Note: the PDK is modified. The flow below ran on IHP SG13G2 with a modified .lib file, in which the cells' delays, pin capacitances and power were randomly rescaled. The results are therefore not those of the original IHP SG13G2. The other PDK files (.lef, .gds, wire RC) are unchanged.

$ cat src/rtl/reorder_buffer_if.sv
// Reorder buffer interface: decoder issue port, common data bus, operand
// query port, and commit/flush outputs toward the regfile and fetch unit.
//
// Handshake: an issue is accepted on a rising clk edge when issue_valid=1 and
// rob_full=0; alloc_tag names the tag that accepted issue receives. The CDB,
// query and commit/flush paths have no backpressure: a CDB beat is taken on
// the edge it is valid, queries answer combinationally, and commit/flush
// outputs are one-cycle registered pulses.
interface reorder_buffer_if;
    // decoder issue port
    logic        issue_valid;
    logic [4:0]  issue_rd;
    logic        issue_is_branch;
    logic        issue_pred_taken;
    logic [3:0]  alloc_tag;
    logic        rob_full;

    // common data bus writeback
    logic        cdb_valid;
    logic [3:0]  cdb_tag;
    logic [31:0] cdb_value;
    logic        cdb_taken;
    logic [31:0] cdb_target;

    // operand forwarding queries
    logic [3:0]  query_tag1;
    logic [3:0]  query_tag2;
    logic        query_ready1;
    logic        query_ready2;
    logic [31:0] query_value1;
    logic [31:0] query_value2;

    // retirement and recovery
    logic [4:0]  commit_reg;
    logic [3:0]  commit_tag;
    logic [31:0] commit_value;
    logic        flush_out;
    logic [31:0] flush_pc;

    // pipeline side (decoder, execution units, regfile)
    modport master (
        output issue_valid, issue_rd, issue_is_branch, issue_pred_taken,
        input  alloc_tag, rob_full,
        output cdb_valid, cdb_tag, cdb_value, cdb_taken, cdb_target,
        output query_tag1, query_tag2,
        input  query_ready1, query_ready2, query_value1, query_value2,
        input  commit_reg, commit_tag, commit_value, flush_out, flush_pc
    );

    // reorder buffer side
    modport slave (
        input  issue_valid, issue_rd, issue_is_branch, issue_pred_taken,
        output alloc_tag, rob_full,
        input  cdb_valid, cdb_tag, cdb_value, cdb_taken, cdb_target,
        input  query_tag1, query_tag2,
        output query_ready1, query_ready2, query_value1, query_value2,
        output commit_reg, commit_tag, commit_value, flush_out, flush_pc
    );
endinterface

$ cat src/rtl/reorder_buffer.sv
// 15-entry reorder buffer with in-order commit, CDB writeback, two operand
// forwarding query ports and branch mispredict recovery. Tags run 1..15;
// tag 0 means "no ROB tag", so storage slot 0 exists but is never allocated
// and therefore never reads as busy.
module reorder_buffer (
    input  logic             clk,
    input  logic             rst,
    reorder_buffer_if.slave  bus
);

    // per-entry state, indexed directly by tag (slot 0 stays idle)
    logic [15:0] r_busy;
    logic [15:0] r_ready;
    logic [15:0] r_is_branch;
    logic [15:0] r_pred_taken;
    logic [15:0] r_taken;
    logic [4:0]  r_rd     [16];
    logic [31:0] r_value  [16];
    logic [31:0] r_target [16];

    // queue control
    logic [3:0]  r_head;
    logic [3:0]  r_tail;
    logic [3:0]  r_count;
    logic        r_full;

    // registered retirement outputs
    logic [4:0]  r_commit_reg;
    logic [3:0]  r_commit_tag;
    logic [31:0] r_commit_value;
    logic        r_flush_out;
    logic [31:0] r_flush_pc;

    // decoded events for this edge
    logic        w_commit;
    logic        w_mispredict;
    logic        w_issue;
    logic        w_cdb_hit;
    logic [3:0]  w_count_next;

    // pointer increment that skips the reserved tag 0
    function automatic logic [3:0] f_next(input logic [3:0] p);
        return (p == 4'd15) ? 4'd1 : p + 4'd1;
    endfunction

    // Head commits only when its ready flag was set before this edge, so a
    // CDB beat to the head this cycle retires on the following edge.
    assign w_commit     = r_busy[r_head] & r_ready[r_head];
    assign w_mispredict = w_commit & r_is_branch[r_head]
                          & (r_taken[r_head] != r_pred_taken[r_head]);
    // Fullness is the registered flag, so a same-cycle commit does not
    // open a slot for this cycle's issue.
    assign w_issue      = bus.issue_valid & ~r_full;
    assign w_cdb_hit    = bus.cdb_valid & r_busy[bus.cdb_tag];
    assign w_count_next = r_count + (w_issue ? 4'd1 : 4'd0)
                                  - (w_commit ? 4'd1 : 4'd0);

    // entry storage: allocate at tail, write back from CDB, free at head
    always_ff @(posedge clk) begin
        if (rst || w_mispredict) begin
            r_busy       <= '0;
            r_ready      <= '0;
            r_is_branch  <= '0;
            r_pred_taken <= '0;
            r_taken      <= '0;
            for (int i = 0; i < 16; i++) begin
                r_rd[i]     <= '0;
                r_value[i]  <= '0;
                r_target[i] <= '0;
            end
        end else begin
            if (w_cdb_hit) begin
                r_value[bus.cdb_tag]  <= bus.cdb_value;
                r_taken[bus.cdb_tag]  <= bus.cdb_taken;
                r_target[bus.cdb_tag] <= bus.cdb_target;
                r_ready[bus.cdb_tag]  <= 1'b1;
            end
            // freeing after the CDB update keeps a freed slot not-ready
            if (w_commit) begin
                r_busy[r_head]  <= 1'b0;
                r_ready[r_head] <= 1'b0;
            end
            // tail is never busy when an issue is accepted, so this cannot
            // collide with the CDB or commit updates above
            if (w_issue) begin
                r_busy[r_tail]       <= 1'b1;
                r_ready[r_tail]      <= 1'b0;
                r_rd[r_tail]         <= bus.issue_rd;
                r_is_branch[r_tail]  <= bus.issue_is_branch;
                r_pred_taken[r_tail] <= bus.issue_pred_taken;
            end
        end
    end

    // pointers, occupancy and one-cycle commit/flush pulses
    always_ff @(posedge clk) begin
        if (rst) begin
            r_head         <= 4'd1;
            r_tail         <= 4'd1;
            r_count        <= 4'd0;
            r_full         <= 1'b0;
            r_commit_reg   <= '0;
            r_commit_tag   <= '0;
            r_commit_value <= '0;
            r_flush_out    <= 1'b0;
            r_flush_pc     <= '0;
        end else if (w_mispredict) begin
            // the branch itself retires; everything younger is squashed
            r_head         <= 4'd1;
            r_tail         <= 4'd1;
            r_count        <= 4'd0;
            r_full         <= 1'b0;
            r_commit_reg   <= '0;
            r_commit_tag   <= r_head;
            r_commit_value <= r_value[r_head];
            r_flush_out    <= 1'b1;
            r_flush_pc     <= r_target[r_head];
        end else begin
            r_commit_reg   <= '0;
            r_commit_tag   <= '0;
            r_commit_value <= '0;
            r_flush_out    <= 1'b0;
            r_flush_pc     <= '0;
            if (w_commit) begin
                // branches never write the register file
                r_commit_reg   <= r_is_branch[r_head] ? 5'd0 : r_rd[r_head];
                r_commit_tag   <= r_head;
                r_commit_value <= r_value[r_head];
                r_head         <= f_next(r_head);
            end
            if (w_issue) begin
                r_tail <= f_next(r_tail);
            end
            r_count <= w_count_next;
            r_full  <= (w_count_next == 4'd15);
        end
    end

    // operand query 1: stored value, then same-cycle CDB bypass, else not ready
    always_comb begin
        bus.query_ready1 = 1'b0;
        bus.query_value1 = '0;
        if (r_busy[bus.query_tag1] && r_ready[bus.query_tag1]) begin
            bus.query_ready1 = 1'b1;
            bus.query_value1 = r_value[bus.query_tag1];
        end else if (r_busy[bus.query_tag1] && bus.cdb_valid
                     && (bus.cdb_tag == bus.query_tag1)) begin
            bus.query_ready1 = 1'b1;
            bus.query_value1 = bus.cdb_value;
        end
    end

    // operand query 2: same priority as query 1
    always_comb begin
        bus.query_ready2 = 1'b0;
        bus.query_value2 = '0;
        if (r_busy[bus.query_tag2] && r_ready[bus.query_tag2]) begin
            bus.query_ready2 = 1'b1;
            bus.query_value2 = r_value[bus.query_tag2];
        end else if (r_busy[bus.query_tag2] && bus.cdb_valid
                     && (bus.cdb_tag == bus.query_tag2)) begin
            bus.query_ready2 = 1'b1;
            bus.query_value2 = bus.cdb_value;
        end
    end

    assign bus.alloc_tag    = r_tail;
    assign bus.rob_full     = r_full;
    assign bus.commit_reg   = r_commit_reg;
    assign bus.commit_tag   = r_commit_tag;
    assign bus.commit_value = r_commit_value;
    assign bus.flush_out    = r_flush_out;
    assign bus.flush_pc     = r_flush_pc;

endmodule

$ cat src/flat_wrapper.sv
// flat-port wrapper written by rule: the top's interface ports become plain ports
module reorder_buffer_flat 
  (clk, rst, bus_issue_valid, bus_issue_rd, bus_issue_is_branch, bus_issue_pred_taken, bus_alloc_tag, bus_rob_full, bus_cdb_valid, bus_cdb_tag, bus_cdb_value, bus_cdb_taken, bus_cdb_target, bus_query_tag1, bus_query_tag2, bus_query_ready1, bus_query_ready2, bus_query_value1, bus_query_value2, bus_commit_reg, bus_commit_tag, bus_commit_value, bus_flush_out, bus_flush_pc);
  reorder_buffer_if bus_i ();
  input  logic clk;
  input  logic rst;
  input wire logic [$bits(bus_i.issue_valid)-1:0] bus_issue_valid;
  input wire logic [$bits(bus_i.issue_rd)-1:0] bus_issue_rd;
  input wire logic [$bits(bus_i.issue_is_branch)-1:0] bus_issue_is_branch;
  input wire logic [$bits(bus_i.issue_pred_taken)-1:0] bus_issue_pred_taken;
  output wire logic [$bits(bus_i.alloc_tag)-1:0] bus_alloc_tag;
  output wire logic [$bits(bus_i.rob_full)-1:0] bus_rob_full;
  input wire logic [$bits(bus_i.cdb_valid)-1:0] bus_cdb_valid;
  input wire logic [$bits(bus_i.cdb_tag)-1:0] bus_cdb_tag;
  input wire logic [$bits(bus_i.cdb_value)-1:0] bus_cdb_value;
  input wire logic [$bits(bus_i.cdb_taken)-1:0] bus_cdb_taken;
  input wire logic [$bits(bus_i.cdb_target)-1:0] bus_cdb_target;
  input wire logic [$bits(bus_i.query_tag1)-1:0] bus_query_tag1;
  input wire logic [$bits(bus_i.query_tag2)-1:0] bus_query_tag2;
  output wire logic [$bits(bus_i.query_ready1)-1:0] bus_query_ready1;
  output wire logic [$bits(bus_i.query_ready2)-1:0] bus_query_ready2;
  output wire logic [$bits(bus_i.query_value1)-1:0] bus_query_value1;
  output wire logic [$bits(bus_i.query_value2)-1:0] bus_query_value2;
  output wire logic [$bits(bus_i.commit_reg)-1:0] bus_commit_reg;
  output wire logic [$bits(bus_i.commit_tag)-1:0] bus_commit_tag;
  output wire logic [$bits(bus_i.commit_value)-1:0] bus_commit_value;
  output wire logic [$bits(bus_i.flush_out)-1:0] bus_flush_out;
  output wire logic [$bits(bus_i.flush_pc)-1:0] bus_flush_pc;
  assign bus_i.issue_valid = bus_issue_valid;
  assign bus_i.issue_rd = bus_issue_rd;
  assign bus_i.issue_is_branch = bus_issue_is_branch;
  assign bus_i.issue_pred_taken = bus_issue_pred_taken;
  assign bus_alloc_tag = bus_i.alloc_tag;
  assign bus_rob_full = bus_i.rob_full;
  assign bus_i.cdb_valid = bus_cdb_valid;
  assign bus_i.cdb_tag = bus_cdb_tag;
  assign bus_i.cdb_value = bus_cdb_value;
  assign bus_i.cdb_taken = bus_cdb_taken;
  assign bus_i.cdb_target = bus_cdb_target;
  assign bus_i.query_tag1 = bus_query_tag1;
  assign bus_i.query_tag2 = bus_query_tag2;
  assign bus_query_ready1 = bus_i.query_ready1;
  assign bus_query_ready2 = bus_i.query_ready2;
  assign bus_query_value1 = bus_i.query_value1;
  assign bus_query_value2 = bus_i.query_value2;
  assign bus_commit_reg = bus_i.commit_reg;
  assign bus_commit_tag = bus_i.commit_tag;
  assign bus_commit_value = bus_i.commit_value;
  assign bus_flush_out = bus_i.flush_out;
  assign bus_flush_pc = bus_i.flush_pc;
  reorder_buffer u_core (.clk(clk), .rst(rst), .bus(bus_i));
endmodule
$ cat config.mk
export PLATFORM = ihp-sg13g2
export DESIGN_NAME = reorder_buffer_flat
export DESIGN_NICKNAME = d
export VERILOG_FILES = /design/src/rtl/reorder_buffer_if.sv /design/src/rtl/reorder_buffer.sv /design/src/flat_wrapper.sv
export SDC_FILE = /design/constraint.sdc
export NUM_CORES = 2
export LEC_CHECK = 0
export ABC_AREA = 0
export BUFFER_PORTS_ARGS = -buffer_cell sg13g2_buf_2
export CAP_MARGIN = 0
export CORE_MARGIN = 18
export CORE_UTILIZATION = 60
export CTS_CLUSTER_DIAMETER = 30
export DETAILED_ROUTE_END_ITERATION = 8
export GPL_TIMING_DRIVEN = 0
export LIB_FILES = /design/modified/sg13g2_stdcell_typ_1p20V_25C.lib
export MAX_ROUTING_LAYER = Metal4
export PLACE_DENSITY = 0.79
export RECOVER_POWER = 50
export SLEW_MARGIN = 20
export SYNTH_ARGS = -nofsm -noshare
export SYNTH_HDL_FRONTEND = slang
export SYNTH_SLANG_ARGS = --single-unit
$ cat constraint.sdc
create_clock -name clk -period 1.51 [get_ports clk]
set_input_delay 0.151 -clock clk [delete_from_list [all_inputs] [get_ports clk]]
set_output_delay 0.151 -clock clk [all_outputs]
set_load 0.02 [all_outputs]
$ cat ihp-sg13g2_excerpts/config.mk
# From ihp-sg13g2/config.mk (excerpt)
# The design's config.mk overrides what is set with ?=.
export DONT_USE_CELLS += \
sg13g2_lgcp_1 \
sg13g2_sighold \
sg13g2_slgcp_1 \
sg13g2_dfrbp_2
export CORE_MARGIN ?= 17.5
export PLACE_DENSITY ?= 0.65
export MIN_ROUTING_LAYER    ?= Metal2
export MAX_ROUTING_LAYER    ?= Metal5
$ cat ihp-sg13g2_excerpts/tech.lef
# From ihp-sg13g2/lef/sg13g2_tech.lef (excerpt)
LAYER Metal1
  TYPE ROUTING ;
  DIRECTION HORIZONTAL ;
  PITCH 0.42 ;
  WIDTH 0.16 ;
END Metal1
LAYER Metal2
  TYPE ROUTING ;
  DIRECTION VERTICAL ;
  PITCH 0.48 ;
  WIDTH 0.20 ;
END Metal2
LAYER Metal3
  TYPE ROUTING ;
  DIRECTION HORIZONTAL ;
  PITCH 0.42 ;
  WIDTH 0.20 ;
END Metal3
LAYER Metal4
  TYPE ROUTING ;
  DIRECTION VERTICAL ;
  PITCH 0.48 ;
  WIDTH 0.20 ;
END Metal4
LAYER Metal5
  TYPE ROUTING ;
  DIRECTION HORIZONTAL ;
  PITCH 0.42 ;
  WIDTH 0.20 ;
END Metal5
# From ihp-sg13g2/lef/sg13g2_stdcell.lef (excerpt)
SITE CoreSite
  CLASS CORE ;
  SIZE 0.48 BY 3.78 ;
END CoreSite
$ cat ihp-sg13g2_excerpts/setRC.tcl
# From ihp-sg13g2/setRC.tcl (excerpt)
# Resistance in kohm and capacitance in pF, per um of wire. Final timing uses extracted values instead.
set_layer_rc -layer Metal2 -resistance 2.53519E-03 -capacitance 1.69121E-04
set_layer_rc -layer Metal3 -resistance 1.54329E-03 -capacitance 1.82832E-04
set_layer_rc -layer Metal4 -resistance 6.31424E-04 -capacitance 1.66454E-04
set_layer_rc -layer Metal5 -resistance 6.84051E-04 -capacitance 8.57431E-05
set_wire_rc -signal -resistance 2.07259E-03 -capacitance 1.73072E-04
set_wire_rc -clock -resistance 2.48603E-03 -capacitance 1.44812E-04
$ cat ihp-sg13g2_excerpts/modified/cells.lib
/* modified .lib: these are not the original PDK's values */
/* Excerpt of the modified library that the flow read. It holds, for a selection of cell families,
   the type with the most instances after synthesis. It also covers part of the worst setup path
   after layout. Delay tables are given for some arcs of that path, cut to the rows and columns near
   its slews and loads. Of an arc's conditions, only those that set its delay on the path are kept.
   The other tables are samples, cut to their first index points. Everything else is left out. */
/* /design/modified/sg13g2_stdcell_typ_1p20V_25C.lib (modified) */
library (sg13g2_stdcell_typ_1p20V_25C) {
  delay_model : table_lookup;
  capacitive_load_unit (1,pf);
  leakage_power_unit : "1pW";
  time_unit : "1ns";
  voltage_unit : "1V";
  input_threshold_pct_fall : 50;
  input_threshold_pct_rise : 50;
  nom_voltage : 1.2;
  output_threshold_pct_fall : 50;
  output_threshold_pct_rise : 50;
  slew_lower_threshold_pct_fall : 20;
  slew_lower_threshold_pct_rise : 20;
  slew_upper_threshold_pct_fall : 80;
  slew_upper_threshold_pct_rise : 80;
  power_lut_template (POWER_7x7ds1) {
    variable_1 : input_transition_time;
    variable_2 : total_output_net_capacitance;
  }
  lu_table_template (TIMING_DELAY_7x7ds1) {
    variable_1 : input_net_transition;
    variable_2 : total_output_net_capacitance;
  }
  power_lut_template (passive_POWER_7x1ds1) {
    variable_1 : input_transition_time;
  }
  cell (sg13g2_a21oi_2) {
    area : 14.5152;
    cell_leakage_power : 279.314;
    pin (Y) {
      direction : "output";
      function : "!((A1*A2)+B1)";
    }
    pin (A1) {
      direction : "input";
      capacitance : 0.00430165;
    }
    pin (A2) {
      direction : "input";
      capacitance : 0.00449941;
    }
    pin (B1) {
      direction : "input";
      capacitance : 0.00417368;
    }
  }
  cell (sg13g2_a22oi_1) {
    area : 10.8486;
    pin (Y) {
      direction : "output";
      function : "!((A1*A2)+(B1*B2))";
      timing () {
        related_pin : "B2";
        timing_sense : negative_unate;
        timing_type : combinational;
        when : "(A1 * !A2)";
        cell_rise (TIMING_DELAY_7x7ds1) {
          index_1 ("0.0186, 0.0966");
          index_2 ("0.001, 0.0234");
          values ( \
            "0.0351913, 0.13053", \
            "0.0552372, 0.15599" \
          );
        }
      }
    }
    pin (A1) {
      direction : "input";
      capacitance : 0.00229667;
    }
    pin (A2) {
      direction : "input";
      capacitance : 0.00229081;
    }
    pin (B1) {
      direction : "input";
      capacitance : 0.00224802;
    }
    pin (B2) {
      direction : "input";
      capacitance : 0.00223139;
    }
  }
  cell (sg13g2_and2_1) {
    area : 9.072;
    cell_leakage_power : 288.981;
    pin (X) {
      direction : "output";
      function : "(A*B)";
      timing () {
        related_pin : "A";
        timing_sense : positive_unate;
        timing_type : combinational;
        cell_rise (TIMING_DELAY_7x7ds1) {
          index_1 ("0.0186, 0.0966");
          index_2 ("0.001, 0.0234, 0.039");
          values ( \
            "0.051712, 0.105364, 0.139452", \
            "0.07682, 0.131231, 0.16526" \
          );
        }
      }
    }
    pin (A) {
      direction : "input";
      capacitance : 0.00244086;
    }
    pin (B) {
      direction : "input";
      capacitance : 0.00243468;
    }
  }
  cell (sg13g2_buf_1) {
    area : 7.2576;
    cell_leakage_power : 127.968;
    pin (X) {
      direction : "output";
      function : "A";
    }
    pin (A) {
      direction : "input";
      capacitance : 0.00162964;
    }
  }
  cell (sg13g2_buf_2) {
    area : 9.072;
    pin (X) {
      direction : "output";
      function : "A";
      timing () {
        related_pin : "A";
        timing_sense : positive_unate;
        timing_type : combinational;
        cell_rise (TIMING_DELAY_7x7ds1) {
          index_1 ("0.0186, 0.0966");
          index_2 ("0.001, 0.0468, 0.078, 0.1296");
          values ( \
            "0.0386871, 0.0870794, 0.117277, 0.166923", \
            "0.0645208, 0.113659, 0.143824, 0.193435" \
          );
        }
      }
    }
    pin (A) {
      direction : "input";
      capacitance : 0.00188587;
    }
  }
  cell (sg13g2_buf_4) {
    area : 14.5152;
    pin (X) {
      direction : "output";
      function : "A";
      timing () {
        related_pin : "A";
        timing_sense : positive_unate;
        timing_type : combinational;
        cell_rise (TIMING_DELAY_7x7ds1) {
          index_1 ("0.0186, 0.0966, 0.174, 0.3294, 0.6408");
          index_2 ("0.001, 0.0936, 0.156, 0.2592");
          values ( \
            "0.0488953, 0.101066, 0.131441, 0.180999", \
            "0.0776678, 0.130654, 0.160871, 0.210536", \
            "0.0980276, 0.15272, 0.182821, 0.232301", \
            "0.128351, 0.186746, 0.216085, 0.265591", \
            "0.172775, 0.237096, 0.267151, 0.316384" \
          );
        }
      }
    }
    pin (A) {
      direction : "input";
      capacitance : 0.00266555;
    }
  }
  cell (sg13g2_buf_8) {
    area : 23.5872;
    pin (X) {
      direction : "output";
      function : "A";
      timing () {
        related_pin : "A";
        timing_sense : positive_unate;
        timing_type : combinational;
        cell_fall (TIMING_DELAY_7x7ds1) {
          index_1 ("0.0186, 0.0966");
          index_2 ("0.001, 0.1872");
          values ( \
            "0.0434982, 0.088723", \
            "0.0691366, 0.115196" \
          );
        }
      }
    }
    pin (A) {
      direction : "input";
      capacitance : 0.00616736;
    }
  }
  cell (sg13g2_dfrbpq_1) {
    area : 48.9888;
    cell_leakage_power : 883.193;
    pin (Q) {
      direction : "output";
      function : "IQ";
      timing () {
        related_pin : "CLK";
        timing_sense : non_unate;
        timing_type : rising_edge;
        cell_rise (TIMING_DELAY_7x7ds1) {
          index_1 ("0.0186, 0.0966, 0.174");
          index_2 ("0.001, 0.0234");
          values ( \
            "0.178196, 0.252574", \
            "0.221027, 0.29606", \
            "0.250289, 0.325185" \
          );
        }
      }
    }
    pin (CLK) {
      direction : "input";
      capacitance : 0.00191108;
      internal_power () {
        rise_power (passive_POWER_7x1ds1) {
          index_1 ("0.0186, 0.0966");
          values ( \
            "0.015576, 0.0150313" \
          );
        }
      }
    }
    pin (D) {
      direction : "input";
      capacitance : 0.000979538;
    }
    pin (RESET_B) {
      direction : "input";
      capacitance : 0.0035098;
    }
    ff (IQ,IQN) {
      clear : "RESET_B'";
      clocked_on : "CLK";
      next_state : "D";
    }
  }
  cell (sg13g2_inv_1) {
    area : 5.4432;
    cell_leakage_power : 134.827;
    pin (Y) {
      direction : "output";
      function : "!(A)";
    }
    pin (A) {
      direction : "input";
      capacitance : 0.00194987;
    }
  }
  cell (sg13g2_inv_2) {
    area : 7.2576;
    pin (Y) {
      direction : "output";
      function : "!(A)";
      timing () {
        related_pin : "A";
        timing_sense : negative_unate;
        timing_type : combinational;
        cell_fall (TIMING_DELAY_7x7ds1) {
          index_1 ("0.0186, 0.0966");
          index_2 ("0.001, 0.0468, 0.078");
          values ( \
            "0.0171298, 0.0709502, 0.105094", \
            "0.0338759, 0.116077, 0.15349" \
          );
        }
      }
    }
    pin (A) {
      direction : "input";
      capacitance : 0.00385892;
    }
  }
  cell (sg13g2_mux4_1) {
    area : 38.1024;
    cell_leakage_power : 576.569;
    pin (X) {
      direction : "output";
      function : "(A0*(!S0*!S1))+(A1*(S0*!S1))+(A2*(!S0*S1))+(A3*(S0*S1))";
      timing () {
        related_pin : "A1";
        timing_sense : positive_unate;
        timing_type : combinational;
        cell_fall (TIMING_DELAY_7x7ds1) {
          index_1 ("0.0966, 0.174, 0.3294");
          index_2 ("0.0234, 0.039, 0.0648");
          values ( \
            "0.209395, 0.239888, 0.286043", \
            "0.228599, 0.259003, 0.305454", \
            "0.26109, 0.291986, 0.338861" \
          );
        }
      }
      timing () {
        related_pin : "S1";
        timing_sense : negative_unate;
        timing_type : combinational;
        when : "(A0 * !A2 * !S0)";
        cell_fall (TIMING_DELAY_7x7ds1) {
          index_1 ("0.0186, 0.0966");
          index_2 ("0.039, 0.0648");
          values ( \
            "0.174909, 0.22188", \
            "0.200368, 0.246955" \
          );
        }
      }
      internal_power () {
        related_pin : "S1";
        rise_power (POWER_7x7ds1) {
          index_1 ("0.0186, 0.0966, 0.174");
          index_2 ("0.001, 0.0234");
          values ( \
            "0.0112291, 0.0116809", \
            "0.0116721, 0.0122193", \
            "0.0120827, 0.0124966" \
          );
        }
      }
    }
    pin (A0) {
      direction : "input";
      capacitance : 0.00217027;
    }
    pin (A1) {
      direction : "input";
      capacitance : 0.0021526;
    }
    pin (A2) {
      direction : "input";
      capacitance : 0.00216922;
    }
    pin (A3) {
      direction : "input";
      capacitance : 0.00221739;
    }
    pin (S0) {
      direction : "input";
      capacitance : 0.00643405;
    }
    pin (S1) {
      direction : "input";
      capacitance : 0.00391408;
    }
  }
  cell (sg13g2_nand2_1) {
    area : 7.2576;
    cell_leakage_power : 118.619;
    pin (Y) {
      direction : "output";
      function : "!(A*B)";
      timing () {
        related_pin : "A";
        timing_sense : negative_unate;
        timing_type : combinational;
        cell_rise (TIMING_DELAY_7x7ds1) {
          index_1 ("0.0186, 0.0966");
          index_2 ("0.001, 0.0234");
          values ( \
            "0.0186288, 0.0712254", \
            "0.0358386, 0.106201" \
          );
        }
      }
      internal_power () {
        related_pin : "B";
        rise_power (POWER_7x7ds1) {
          index_1 ("0.0186, 0.0966, 0.174");
          index_2 ("0.001, 0.0234, 0.039");
          values ( \
            "0.00201406, 0.00216639, 0.00214091", \
            "0.00185655, 0.00202584, 0.0020312", \
            "0.00197667, 0.00196217, 0.00200048" \
          );
        }
      }
    }
    pin (A) {
      direction : "input";
      capacitance : 0.00219331;
    }
    pin (B) {
      direction : "input";
      capacitance : 0.00226337;
    }
  }
  cell (sg13g2_nor2b_1) {
    area : 9.072;
    cell_leakage_power : 134.166;
    pin (Y) {
      direction : "output";
      function : "!(A+!B_N)";
      timing () {
        related_pin : "A";
        timing_sense : negative_unate;
        timing_type : combinational;
        cell_rise (TIMING_DELAY_7x7ds1) {
          index_1 ("0.0186, 0.0966");
          index_2 ("0.001, 0.0234, 0.039");
          values ( \
            "0.024019, 0.1143, 0.175614", \
            "0.0396128, 0.138285, 0.199677" \
          );
        }
      }
    }
    pin (A) {
      direction : "input";
      capacitance : 0.00239725;
    }
    pin (B_N) {
      direction : "input";
      capacitance : 0.00185806;
    }
  }
  cell (sg13g2_o21ai_1) {
    area : 9.072;
    cell_leakage_power : 139.304;
    pin (Y) {
      direction : "output";
      function : "!((A1+A2)*B1)";
      timing () {
        related_pin : "A1";
        timing_sense : negative_unate;
        timing_type : combinational;
        cell_rise (TIMING_DELAY_7x7ds1) {
          index_1 ("0.0186, 0.0966, 0.174");
          index_2 ("0.001, 0.0234, 0.039");
          values ( \
            "0.0528048, 0.176665, 0.261477", \
            "0.0753252, 0.202265, 0.287301", \
            "0.0899684, 0.224174, 0.309521" \
          );
        }
      }
    }
    pin (A1) {
      direction : "input";
      capacitance : 0.00316926;
    }
    pin (A2) {
      direction : "input";
      capacitance : 0.00314016;
    }
    pin (B1) {
      direction : "input";
      capacitance : 0.00301705;
    }
  }
  cell (sg13g2_or2_1) {
    area : 9.072;
    cell_leakage_power : 256.216;
    pin (X) {
      direction : "output";
      function : "(A+B)";
      timing () {
        related_pin : "A";
        timing_sense : positive_unate;
        timing_type : combinational;
        cell_rise (TIMING_DELAY_7x7ds1) {
          index_1 ("0.0186, 0.0966");
          index_2 ("0.001, 0.0234");
          values ( \
            "0.045657, 0.0990962", \
            "0.0757596, 0.129623" \
          );
        }
      }
    }
    pin (A) {
      direction : "input";
      capacitance : 0.0017775;
    }
    pin (B) {
      direction : "input";
      capacitance : 0.00165393;
    }
  }
  cell (sg13g2_tiehi) {
    area : 7.2576;
    cell_leakage_power : 77.8086;
    pin (L_HI) {
      direction : "output";
      function : "1";
    }
  }
  cell (sg13g2_xor2_1) {
    area : 14.5152;
    cell_leakage_power : 343.76;
    pin (X) {
      direction : "output";
      function : "(A^B)";
      timing () {
        related_pin : "A";
        timing_sense : non_unate;
        timing_type : combinational;
        cell_rise (TIMING_DELAY_7x7ds1) {
          index_1 ("0.0186, 0.0966, 0.174");
          index_2 ("0.001, 0.0234, 0.039");
          values ( \
            "0.073995, 0.24024, 0.354102", \
            "0.110048, 0.281946, 0.396178", \
            "0.132111, 0.317054, 0.432242" \
          );
        }
      }
    }
    pin (A) {
      direction : "input";
      capacitance : 0.00557291;
    }
    pin (B) {
      direction : "input";
      capacitance : 0.00498154;
    }
  }
}
# results with the modified .lib
# ---- Cells and area after synthesis, for the excerpt's cell types
# cell_type n area_um2
set synth_cell_usage {}
lappend synth_cell_usage {nand2_1 2343 17004.6}
lappend synth_cell_usage {dfrbpq_1 1275 62460.7}
lappend synth_cell_usage {a21oi_2 1080 15676.4}
lappend synth_cell_usage {buf_1 1058 7678.5}
lappend synth_cell_usage {mux4_1 707 26938.4}
lappend synth_cell_usage {buf_2 106 961.6}
lappend synth_cell_usage {nor2b_1 80 725.8}
lappend synth_cell_usage {inv_1 76 413.7}
lappend synth_cell_usage {a22oi_1 69 748.6}
lappend synth_cell_usage {buf_8 36 849.1}
lappend synth_cell_usage {o21ai_1 35 317.5}
lappend synth_cell_usage {buf_4 29 420.9}
lappend synth_cell_usage {and2_1 20 181.4}
lappend synth_cell_usage {xor2_1 10 145.2}
lappend synth_cell_usage {or2_1 6 54.4}
lappend synth_cell_usage {tiehi 1 7.3}
lappend synth_cell_usage {{other types (17)} 364 8132.1}
lappend synth_cell_usage {{all cells} 7295 142716.3}

# ---- Slew, load and delay along the final worst setup path
# Loads are pin plus wire capacitance. Wire resistance can move a delay away from a plain table lookup.
dict set report layout_path_start {
  path_kind {input-to-output}
  input_arrival_ns 0.1510
}
# cell_type pins edge_in_out input_wire_delay_ns input_transition_ns output_load_pF arc_delay_ns t_out_ns
set layout_arcs {}
lappend layout_arcs {buf_4 A->X rise->rise 0.0006 0.0013 0.0314 0.0581 0.2098}
lappend layout_arcs {buf_2 A->X rise->rise 0.0034 0.0324 0.0894 0.1271 0.3402}
lappend layout_arcs {buf_4 A->X rise->rise 0.0093 0.1311 0.1125 0.1380 0.4876}
lappend layout_arcs {buf_2 A->X rise->rise 0.0176 0.0926 0.0198 0.0826 0.5877}
lappend layout_arcs {buf_2 A->X rise->rise 0.0018 0.0362 0.1100 0.1432 0.7328}
lappend layout_arcs {buf_1 A->X rise->rise 0.0142 0.1615 0.0634 0.1832 0.9301}
lappend layout_arcs {buf_4 A->X rise->rise 0.0090 0.1830 0.1055 0.1464 1.0854}
lappend layout_arcs {mux4_1 S1->X rise->fall 0.0262 0.0958 0.0527 0.2208 1.3325}
lappend layout_arcs {mux4_1 A1->X fall->fall 0.0070 0.1414 0.0256 0.2235 1.5630}
lappend layout_arcs {a22oi_1 B2->Y fall->rise 0.0025 0.0820 0.0096 0.0895 1.6549}
lappend layout_arcs {inv_2 A->Y rise->fall 0.0006 0.0853 0.0105 0.0472 1.7028}
lappend layout_arcs {buf_8 A->X fall->fall 0.0011 0.0324 0.0266 0.0535 1.7574}
dict set report layout_capture {
  arrival_ns 1.7599
  t_required_ns 1.3590
  setup_slack_ns -0.4009
}

# results with the modified .lib
==> impl_metrics.csv <==
group,metric,value,unit
run_status,outcome,"finished with violations",
run_status,violations,"design-rule violations, max-fanout violations, negative setup slack",
critical_path,reg2regPathDepth,11,
routing,drt_iter0_drc,14910,
critical_path,cp.required,1.36,ns
logic_synthesis,ys_ff_latch,1275,
routing,num_vias,85040,
logic_synthesis,synth.largest_area_cell,"dfrbpq_1",
logic_synthesis,syn_area,142700,um^2
routing,vias_per_cell,8.102,
timing,setup_violations,1337,
layout,drive_above_1_share,27.44,%
timing,fin_crit_sh,126.6,%
critical_path,cp_top_family,"buffers and inverters",
layout,n_fill_cell,6210,
critical_path,path_max_fanout,8,
hold_path,whs_endpoint,"u_core.r_target[12][2]",
floorplan,pin_count,233,
power_and_ir_drop,power,165.4,mW
placement,io_buffers,147,
clock_network,cts_buffers,469,
routing,firstDrtPassIters,9,
timing,period_minus_slack,1.911,ns
logic_synthesis,ys_types,33,
floorplan,initial_core_util,60.54,%
grt,antenna_found_initial,4,
logic_synthesis,synthDominantCellAreaShare,43.77,%
critical_path,crit_path_cell_trace,"buf_4, buf_2, buf_4, buf_2, buf_2, buf_1, buf_4, mux4_1, mux4_1, a22oi_1, inv_2, buf_8",
critical_path,critical_path.endpoint_type,"output port",
timing,fmax,523.3,MHz
critical_path,r2r-end,"u_core.r_value[13][27]",
timing,worst_pin_slew,0.5332,ns
layout,design_area,198500,um^2
layout,area_growth,39.07,%
power_and_ir_drop,peakVddDrop,24020,uV
critical_path,startpoint_type,"primary input",
clock_network,clk_path_buf_depth,4,
clock_network,cts_htree_levels,6,
grt,grt_max_degree,17,
timing,hold_viol_final,0,
logic_synthesis,yosysWarnings,1,
floorplan,die_y,523.7,um
grt,grt_pass1_wl,741500,um
power_and_ir_drop,power_density,833.3,nW/um^2
critical_path,crit_path_max_incr_delay,0.22,ns
logic_synthesis,synthTopCellsByCount,"nand2_1 (2343), dfrbpq_1 (1275), a21oi_2 (1080)",
routing,wl,604600,um
timing,finalWorstSetupSlack,-0.4009,ns
logic_synthesis,syn_inst,7295,
layout,fin_nets,10290,
hold_path,whs_path_depth,3,
routing,wl_per_cell,57.59,um
placement,hpwl,357200,um
timing,rsz0062_at_grt,"yes",
hold_path,hold_class,"in -> reg",
critical_path,worstSetupPathType,"in -> out",
routing,drc,190,
floorplan,num_rows,128,
critical_path,critPathArrivalTime,1.76,ns
floorplan,taps,0,
floorplan,die_area,274300,um^2
clock_network,clock_tree.root_cell,"buf_16",
critical_path,rrSetupSlack,-0.35,ns
clock_network,clkLatencyLatePin,0.36,ns
critical_path,crit_slowest_cell,"mux4_1",
placement,gp_congestion,0.6977,
power_and_ir_drop,total_leakage_power,6221,nW
floorplan,core_area,235700,um^2
layout,reg.largest.list,"u_core.r_target (512), u_core.r_value (512), u_core.r_rd (80)",
clock_network,cts_tree,"built",
critical_path,timing.rr.start,"u_core.r_busy[12]",
timing,slew_headroom,78.74,%
logic_synthesis,synth_most_common_cell,"nand2_1",
logic_synthesis,ys.flop_type,"dfrbpq_1",
timing,finalClockSkew,0.06857,ns
logic_synthesis,ys_top_cells_by_area,"dfrbpq_1 (44%), mux4_1 (19%), nand2_1 (12%)",
run,maxCapViolCount,0,
critical_path,path_buf_inv,9,
timing,maxSlewViolCount,0,
timing,drv_fanout,5,
floorplan,die_x,523.7,um
grt,first_global_vias,73690,
clock_network,cts_num_sinks,1275,
logic_synthesis,avgSynthCellArea,19.56,um^2
grt,gr-total-overflow,0,
hold_path,hold_start,"bus_cdb_target[2]",
logic_synthesis,ys_seq_area_share,43.77,%
placement,placed_area,157900,um^2
clock_network,clk_pin_slew,0.01,ns
routing,antenna_left,0,
grt,grt_usage,34.11,%
-- where the power goes --
part	total [mW]	switching, mW	internal, mW
sequential	64.9	0.0273	64.9
combinational	7.74	2.94	4.79
clock	92.8	15.6	77.1
total	165	18.6	147
-- cell type report --
type	count	area [um^2]	area share [%]
tie	1275	9253	4.662
multi-input combinational	4585	64550	32.52
clock inverter	206	1401	0.7057
sequential	1275	62480	31.48
clock buffer	556	23670	11.93
buffer	1268	13190	6.647
antenna	6	32.66	0.01645
timing repair buffer	1250	23400	11.79
inverter	76	491.7	0.2477
-- how the worst max path moves through the flow --
stage	startpoint	endpoint	slack, ns	cells after the start
global route	u_core.r_busy[12]	bus_query_value2[3]	-0.43	12
detailed placement	u_core.r_head[1]	u_core.r_value[10][25]	-0.84	16
finish	bus_query_tag2[1]	bus_query_value2[20]	-0.40	12
floorplan	u_core.r_head[0]	u_core.bus.alloc_tag[0]	0.31	10
CTS	u_core.r_head[0]	u_core.r_target[11][5]	-0.14	14
global placement	bus_query_tag1[3]	bus_query_value1[28]	-0.14	8
-- layout by cell type (no fill, tap or decap), drive strengths merged --
master       instances
buf               3007
nand2             2344
tiehi             1275
dfrbpq            1275
a21oi             1175
mux4               707
inv                282
nor2b               80
a22oi               69
dlygate4sd3         67
nor2                50
o21ai               35
nor3                21
and2                20
nand3               18
nand2b              13
mux2                13
xor2                10
and3                 9
xnor2                7
antennanp            6
or2                  6
nand4                3
nand3b               2
or4                  1
a221oi               1
nor4                 1
-- repair_timing --
item / 4_1_cts / 5_1_grt
setup buffers: 281 / 151
resized for setup: 1139 / 650
pin swaps: 24 / 30
hold endpoints to repair: 214 / 0
setup endpoints to repair: 1340 / 1335
hold buffers: 67 / 0
-- kinds of logic after synthesis --
| group | synth area share [%] |
|---|---|
| AND/OR/NAND/NOR | 13.34 |
| multiplexers | 19.04 |
| flip-flops | 43.77 |
| XOR/XNOR | 0.1729 |
| AO/OA/AOI/OAI | 12.35 |
| other | 0.005085 |
| buffers and inverters | 11.33 |
-- per-stage QoR --
| stage | hold slack (ns) | setup WS, ns | utilization, % | std cells | TNS [ns] |
|---|---|---|---|---|---|
| global placement | 0.2769 | -0.1426 | 65.03 | 8716 | -4.881 |
| finish | 0.08014 | -0.4009 | 84.20 | 10500 | -203.49 |
| floorplan | 0.2693 | 0.3140 | - | 8569 | 0 |
| CTS | 0.008182 | -0.1358 | 82.52 | 10420 | -73.14 |
| detailed placement | 0.2832 | -0.8444 | 66.99 | 9351 | -648.75 |
| global route | 0.009246 | -0.4336 | 84.20 | 10500 | -166.82 |
-- worst register-to-register path, stage delays in order (launching register included) --
cell	delay, ns
dfrbpq_1	0.20
buf_2	0.09
mux4_1	0.27
nand3_1	0.16
nor2_1	0.09
buf_2	0.12
buf_8	0.08
buf_4	0.13
buf_1	0.18
buf_2	0.16
nand2_1	0.17
a21oi_2	0.08
-- per-layer routing --
metal	routed length (um)	vias to the layer above	track usage, %
Metal4	141800	0	9.839
Metal2	229000	40570	56.92
Metal5	0	-	-
Metal1	-	31220	-
Metal3	233700	13250	35.29
No activity file was read; power rests on OpenSTA's default activity.
